[src/rtl/gb_interposer_nway.sv]
// Ghostbus interposer: one host GBPORT bus fanned out to NCH child windows of 2**SUB_AW words.
// Registered request stage, fixed-latency read FSM, saturating error counters.
module gb_interposer_nway #(
   parameter int unsigned AW     = 24,
   parameter int unsigned DW     = 32,
   parameter int unsigned NCH    = 4,
   parameter int unsigned SUB_AW = 20,
   parameter int unsigned RD_LAT = 1,
   parameter logic [DW-1:0] DEF_RD = DW'(32'hDEADBEEF)
) (
   input  logic              clk,
   input  logic              rst,
   input  logic [AW-1:0]     GBPORT_addr,
   input  logic [DW-1:0]     GBPORT_dout,
   output logic [DW-1:0]     GBPORT_din,
   input  logic              GBPORT_we,
   input  logic              GBPORT_wstb,
   input  logic              GBPORT_rstb,
   output logic              rvalid,
   output logic [SUB_AW-1:0] ch_addr,
   output logic [DW-1:0]     ch_dout,
   output logic              ch_we,
   output logic [NCH-1:0]    ch_wstb,
   output logic [NCH-1:0]    ch_rstb,
   input  logic [NCH*DW-1:0] ch_din,
   output logic [7:0]        err_unmap,
   output logic [7:0]        err_drop
);

   localparam int unsigned CB   = $clog2(NCH);
   localparam int unsigned CHW  = (CB == 0) ? 1 : CB;
   localparam int unsigned CNTW = 4;

   typedef enum logic [1:0] {IDLE, WAIT, CAPT} state_t;

   state_t          state;
   logic [CNTW-1:0] cnt;
   logic [CHW-1:0]  rd_ch;
   logic            rd_hit;

   // Reset asserts immediately, releases two clocks after rst falls
   logic [1:0] rst_pipe;
   logic       rst_int;

   always_ff @(posedge clk or posedge rst) begin
      if (rst) rst_pipe <= 2'b11;
      else     rst_pipe <= {rst_pipe[0], 1'b0};
   end

   assign rst_int = rst_pipe[1];

   // Channel decode; shifts keep NCH=1 (zero channel bits) legal
   logic [AW-1:0]  addr_sh;
   logic [AW-1:0]  addr_up;
   logic [CHW-1:0] dec_ch;
   logic           dec_hit;
   logic [NCH-1:0] dec_oh;
   logic           wr_ev;
   logic           rd_acc;
   logic           rd_drop;
   logic           unmap_inc;

   always_comb begin
      addr_sh   = GBPORT_addr >> SUB_AW;
      addr_up   = GBPORT_addr >> (SUB_AW + CB);
      dec_ch    = CHW'(addr_sh & AW'((64'd1 << CB) - 64'd1));
      dec_hit   = (addr_up == '0) && (32'(dec_ch) < NCH);
      dec_oh    = NCH'(1) << dec_ch;
      wr_ev     = GBPORT_wstb & GBPORT_we;
      rd_acc    = GBPORT_rstb && !wr_ev && (state == IDLE);
      rd_drop   = GBPORT_rstb && !rd_acc;
      unmap_inc = (wr_ev || rd_acc) && !dec_hit;
   end

   always_ff @(posedge clk or posedge rst_int) begin
      if (rst_int) begin
         state      <= IDLE;
         cnt        <= '0;
         rd_ch      <= '0;
         rd_hit     <= 1'b0;
         GBPORT_din <= '0;
         rvalid     <= 1'b0;
         ch_addr    <= '0;
         ch_dout    <= '0;
         ch_we      <= 1'b0;
         ch_wstb    <= '0;
         ch_rstb    <= '0;
         err_unmap  <= '0;
         err_drop   <= '0;
      end else begin
         ch_wstb <= '0;
         ch_rstb <= '0;
         rvalid  <= 1'b0;

         // A dropped read never disturbs the address seen by an in-flight child read
         if (wr_ev || rd_acc) begin
            ch_addr <= GBPORT_addr[SUB_AW-1:0];
            ch_dout <= GBPORT_dout;
            ch_we   <= wr_ev;
         end
         if (wr_ev && dec_hit)  ch_wstb <= dec_oh;
         if (rd_acc && dec_hit) ch_rstb <= dec_oh;

         case (state)
            IDLE: begin
               if (rd_acc) begin
                  rd_ch  <= dec_ch;
                  rd_hit <= dec_hit;
                  cnt    <= CNTW'(RD_LAT);
                  state  <= WAIT;
               end
            end
            WAIT: begin
               if (cnt == CNTW'(1)) state <= CAPT;
               else                 cnt   <= cnt - CNTW'(1);
            end
            CAPT: begin
               GBPORT_din <= rd_hit ? ch_din[32'(rd_ch) * DW +: DW] : DEF_RD;
               rvalid     <= 1'b1;
               state      <= IDLE;
            end
            default: state <= IDLE;
         endcase

         if (unmap_inc && (err_unmap != 8'hFF)) err_unmap <= err_unmap + 8'd1;
         if (rd_drop && (err_drop != 8'hFF))    err_drop  <= err_drop + 8'd1;
      end
   end

endmodule

[config.mk]
export PLATFORM = ihp-sg13g2
export DESIGN_NAME = gb_interposer_nway
export DESIGN_NICKNAME = d
export VERILOG_FILES = /design/src/rtl/gb_interposer_nway.sv
export SDC_FILE = /design/constraint.sdc
export NUM_CORES = 1
export LEC_CHECK = 0
export ABC_AREA = 1
export BUFFER_PORTS_ARGS = -buffer_cell sg13g2_buf_2
export CELL_PAD_IN_SITES_DETAIL_PLACEMENT = 0
export CELL_PAD_IN_SITES_GLOBAL_PLACEMENT = 2
export CORE_ASPECT_RATIO = 1.1
export CORE_UTILIZATION = 30
export DETAILED_ROUTE_END_ITERATION = 6
export PLACE_DENSITY = 0.89
export SLEW_MARGIN = 15
export SYNTH_ARGS = -nofsm -noshare
export SYNTH_HDL_FRONTEND = slang
export SYNTH_SLANG_ARGS = --single-unit
export TNS_END_PERCENT = 30
[constraint.sdc]
create_clock -name clk -period 2.9 [get_ports clk]
set_clock_uncertainty 0.1 [all_clocks]
set_input_delay 0.58 -clock clk [delete_from_list [all_inputs] [get_ports clk]]
set_output_delay 0.58 -clock clk [all_outputs]
set_load 0.005 [all_outputs]
Word level (Yosys, flattened, before mapping) --
Cells that the tools add are included.
Storage, ports and cells: bits in registers 121, input port bits 189, output and inout port bits 110, word-level logic and storage cells 56
Cells by class: add/sub/neg operators 3, equality and inequality tests 8, shifts and indexed selects 2, muxes and demuxes 10, bitwise operators 1, reduce and logical (&&, ||, !) cells 18
Operators with widths (number):
- $shiftx A128 B8 Y32 | 1
- $mux W32 | 1
- $logic_not A24 Y1 | 1
- $add A8 B1 Y8 const B | 2
- $mux W4 | 4
- $ne A8 B8 Y1 const B | 2
- $logic_and A1 B1 Y1 | 8
- $pmux W4 S2 | 1
- $ne A2 B2 Y1 const B | 3
- $eq A4 B1 Y1 const B | 1
- $mux W2 | 2
- $pmux W2 S2 | 1
- $reduce_and A2 Y1 | 2
- $shl A1 B2 Y4 const A | 1
- $sub A4 B1 Y4 const B | 1
- $logic_not A1 Y1 | 3
- $reduce_and A3 Y1 | 1
- $eq A2 B1 Y1 const B | 1
- $eq A2 B2 Y1 const B | 1
- $logic_not A2 Y1 | 1
- $reduce_bool A2 Y1 | 1
- $and A1 B1 Y1 | 1
- $logic_or A1 B1 Y1 | 1
- $mux W1 | 1

Longest topological paths before layout --
depth in word-level cells 7, depth in mapped cells 8, depth with buffers taken out 8

Worst setup path after synthesis --
OpenSTA, ideal clock, no wires.
kind input -> register, start point input GBPORT_we, end point register ch_addr[0], setup time 0.122 ns, data arrival time 1.112 ns, required time 2.678 ns, setup slack 1.566 ns, cell stages on the path 5, buffers on the path 2, cell sequence nand2_1 -> nand2_1 -> buf_2 -> buf_2 -> mux2_1
Between the ends: word-level cells in the longest chain between the ends 5
RTL lines:
- from (decl) | RTL line 16 | input logic GBPORT_we,
- $and A1 B1 Y1 * | RTL line 69 | wr_ev = GBPORT_wstb & GBPORT_we;
- $logic_not A1 Y1 | RTL line 70 | rd_acc = GBPORT_rstb && !wr_ev && (state == IDLE);
- $logic_and A1 B1 Y1 (2 in series) | RTL line 70
- $logic_or A1 B1 Y1 * | RTL line 96 | if (wr_ev || rd_acc) begin
- to (signal assigned) | RTL line 97 | ch_addr <= GBPORT_addr[SUB_AW-1:0];
- to (decl) | RTL line 20 | output logic [SUB_AW-1:0] ch_addr,
Mark *: on every way between the ends. The rest lies on a longest branch, timed or not. A chain may end at the register's enable or synchronous reset.

Worst setup path in the final report --
start point register rd_ch[0], end point register GBPORT_din[10]
Between the ends: word-level cells in the longest chain between the ends 2
RTL lines:
- from (decl) | RTL line 38 | logic [CHW-1:0] rd_ch;
- from (signal assigned) | RTL line 107 | rd_ch <= dec_ch;
- $shiftx A128 B8 Y32 | RTL line 118 | GBPORT_din <= rd_hit ? ch_din[32'(rd_ch) * DW +: DW] : DEF_RD;
- $mux W32 | RTL line 118
- to (signal assigned) | RTL line 118
- to (decl) | RTL line 15 | output logic [DW-1:0] GBPORT_din,
No other way between the ends.

==> results.yml <==
outcome:
  outcome: "complete, but fails checks"
  violations: "fanout limit"
logic_synthesis:
  yosysWarnings: 1
  ys_seq_elements: 121
  synth.distinct_cells: 25
  syn_avg_cell_area_um2: 17.00
  synth_mux_area_share_pct: 9.376
  synth_nets: 815
  synthCells: 626
  synth_area_um2: 10640
  synth_compound_area_share_pct: 14.95
  synth-xor-area-share_pct: 0.8183
  synth-simple-area-share_pct: 10.72
  synth_comb_area_leader: "compound AO/OA/AOI/OAI gates"
  ys_seq_area_share_pct: 55.69
routing:
  viasPerCell: 5.457
  drc: 0
  drt_wl_total_um: 29920
  metal2_length_um: 18380
  dr.pass1.iters: 4
  vias: 5533
  drt_iter0_drc: 343
  wl_metal4_um: 621
  wl_metal3_um: 10930
  ant_nets: 0
  wire_per_inst_um: 29.51
power:
  p_total_w: 0.007202
  power_density_nw_per_um2: 477.8
  leakage_nw: 1315
  vdd_drop_max_mv: 4.631
floorplanning:
  nWellTaps: 0
  io_pins: 299
  die_x_um: 214.6
  core_area_um2: 34520
  die_y_um: 232.6
  num_rows: 51
  dieArea_um2: 49900
  initial_utilization_pct: 30.84
hold_path:
  hold_class: "reg -> reg"
  holdCritStartpoint: "rst_pipe[0]"
  holdPathStages: 0
critical_path:
  max_stage_delay_ns: 0.30
  setup.worst_path.end_class: "flop"
  worstSetupPathType: "reg -> reg"
  critPathLaunch: "rd_ch[0]"
  cp_max_fo: 8
  ff2ff_path_depth: 9
  crit_path_cell_trace: "buf_1 -> buf_1 -> buf_1 -> buf_1 -> buf_1 -> o21ai_1 -> a21oi_1 -> nor3_1 -> a21oi_1"
  start_kind: "flop"
  crit_slowest_cell: "dfrbpq_1"
  r2r-start: "rd_ch[0]"
  cp.arrival_ns: 1.78
  cpMostUsedCell: "buf_1"
  cp.required_ns: 3.04
placed_design:
  port_buffers: 298
  gp_congestion: 0.5081
  dpl_worst_slack_ns: 1.048
  dp_hpwl_um: 24910
clocking:
  postCtsHoldBufs: 0
  clock_latency_ns: 0.36
  cts_htree_levels: 5
  root_buffer: "buf_8"
  clk_pin_slew_worst_paths_ns: 0.02
  cts-buffers-inserted: 49
  post-cts-setup-buffers: 0
  cts_tree: "built"
  cts_sinks: 121
  cts_resized: 0
  cts_buffer_depth: 3
grt:
  grt_pass1_wl_um: 43390
  grt_max_degree: 17
  top_usage_layer: "Metal2"
  grt-ovfl-total: 0
  grtUsagemetal2_pct: 21.98
  gr-usage-all-layers_pct: 7.825
  first_global_vias: 5848
  grtUsagemetal4_pct: 0
  metal3_usage_pct: 10.42
  grt_antenna_before_repair: 0
timing:
  finalWorstSetupSlack_ns: 1.260
  relSlewSlack_pct: 87.22
  fanout_violations: 1
  rsz0062_at_grt: "no"
  fin_setup_tns_ns: 0
  post-route-period-util_pct: 56.54
  setup_viol: 0
  min_period_ns: 1.640
  max_freq_ghz: 0.6099
  timing.final.hold_violations: 0
  worst_slew_pin_slew_ns: 0.3204
  slew_violations: 0
final_layout:
  nets: 1198
  n_antenna_cell: 0
  syn_to_final_growth_pct: 41.61
  drive_above_1_share_pct: 36.09
flow_run:
  drv_cap: 0
-- state kept, by name (all words and copies together), names as in the netlist --
register    flops
ch_addr        20
err_unmap       8
GBPORT_din     32
err_drop        8
ch_we           1
ch_wstb         4
rst_pipe        2
rd_hit          1
rd_ch           2
rvalid          1
cnt             4
state           2
ch_rstb         4
ch_dout        32
-- cells in the mapped netlist (all sizes together) --
| library cell | number | area [µm²] |
|---|---|---|
| a21o | 11 | 139.7 |
| a21oi | 91 | 825.6 |
| buf | 36 | 324.8 |
| dfrbpq | 121 | 5928 |
| inv | 103 | 566.1 |
| mux2 | 55 | 997.9 |
| nand2 | 65 | 508.0 |
| nand3 | 14 | 127.0 |
| nand3b | 2 | 25.40 |
| nand4 | 2 | 21.77 |
| nor2 | 13 | 108.9 |
| nor2b | 2 | 18.14 |
| nor3 | 34 | 323.0 |
| o21ai | 69 | 626.0 |
| or2 | 1 | 9.072 |
| tiehi | 1 | 7.258 |
| xnor2 | 2 | 29.03 |
| xor2 | 4 | 58.06 |
-- kinds of logic after synthesis --
kind of cell | count (synthesis)
other | 1
buffers and inverters | 139
and+or+nand+nor | 133
muxes | 55
AOI/OAI and AO/OA | 171
DFF | 121
xor gates and xnor gates | 6
-- cell usage in the layout (no fill, tap or decap), types with 9 or more instances in the layout --
| cell | instances |
|---|---|
| o21ai_1 | 69 |
| dfrbpq_1 | 121 |
| nand2_2 | 10 |
| a21oi_1 | 91 |
| a21o_1 | 11 |
| buf_2 | 298 |
| nor3_1 | 32 |
| nand3_1 | 14 |
| inv_1 | 107 |
| nor2_1 | 9 |
| buf_8 | 33 |
| buf_1 | 70 |
| mux2_1 | 55 |
| nand2_1 | 55 |
| buf_16 | 16 |
-- metal layers --
metal | vias to the layer above | part of all wire (%)
Metal5 | - | 0
Metal3 | 77 | 37
Metal2 | 2525 | 61
Metal1 | 2931 | -
Metal4 | 0 | 2.1
-- worst paths after layout --
kind,endpoint,slack (ns)
setup / recovery,GBPORT_din[10],1.26
hold / removal,rst_pipe[1],0.09
setup reg to reg,GBPORT_din[10],1.26
hold reg to reg,rst_pipe[1],0.09
max in group asynchronous,GBPORT_din[25],1.60
min in group asynchronous,rst_pipe[0],0.34
-- where the power goes --
group / switching, W / total (W) / internal (W)
Combinational: 0.000888 / 0.00171 / 0.000819
Sequential: 0.000226 / 0.00320 / 0.00298
Clock: 0.000652 / 0.00229 / 0.00164
Total: 0.00177 / 0.00720 / 0.00543
-- worst max-delay path, delay by kind of cell (launching register included) --
kind                   cells  cell delay (ns)
DFF                        1             0.30
and+or+nand+nor            1             0.06
buffers and inverters      5             0.82
AOI/OAI and AO/OA          3             0.24
-- final cells by class --
cell class / count / area, µm²
clock buffer: 49 / 1504
clock inverter: 7 / 38.10
fill: 2142 / 19440
inverter: 103 / 566.1
multi-input combinational: 365 / 3818
sequential: 121 / 5928
tie: 1 / 7.258
timing repair buffer: 368 / 3211
-- through the flow --
stage | instances | util, % | cell area, µm² | hold slack, ns
after floorplan | 626 | - | 10640 | 0.08358
after CTS | 1014 | 43.67 | 15070 | 0.1008
after global placement | 958 | 39.20 | 13530 | 0.08658
after detailed placement | 958 | 39.20 | 13530 | 0.08422
after global routing | 1014 | 43.67 | 15070 | 0.1020
final | 1014 | 43.67 | 15070 | 0.09356
Power figures use the tool's default switching activity.
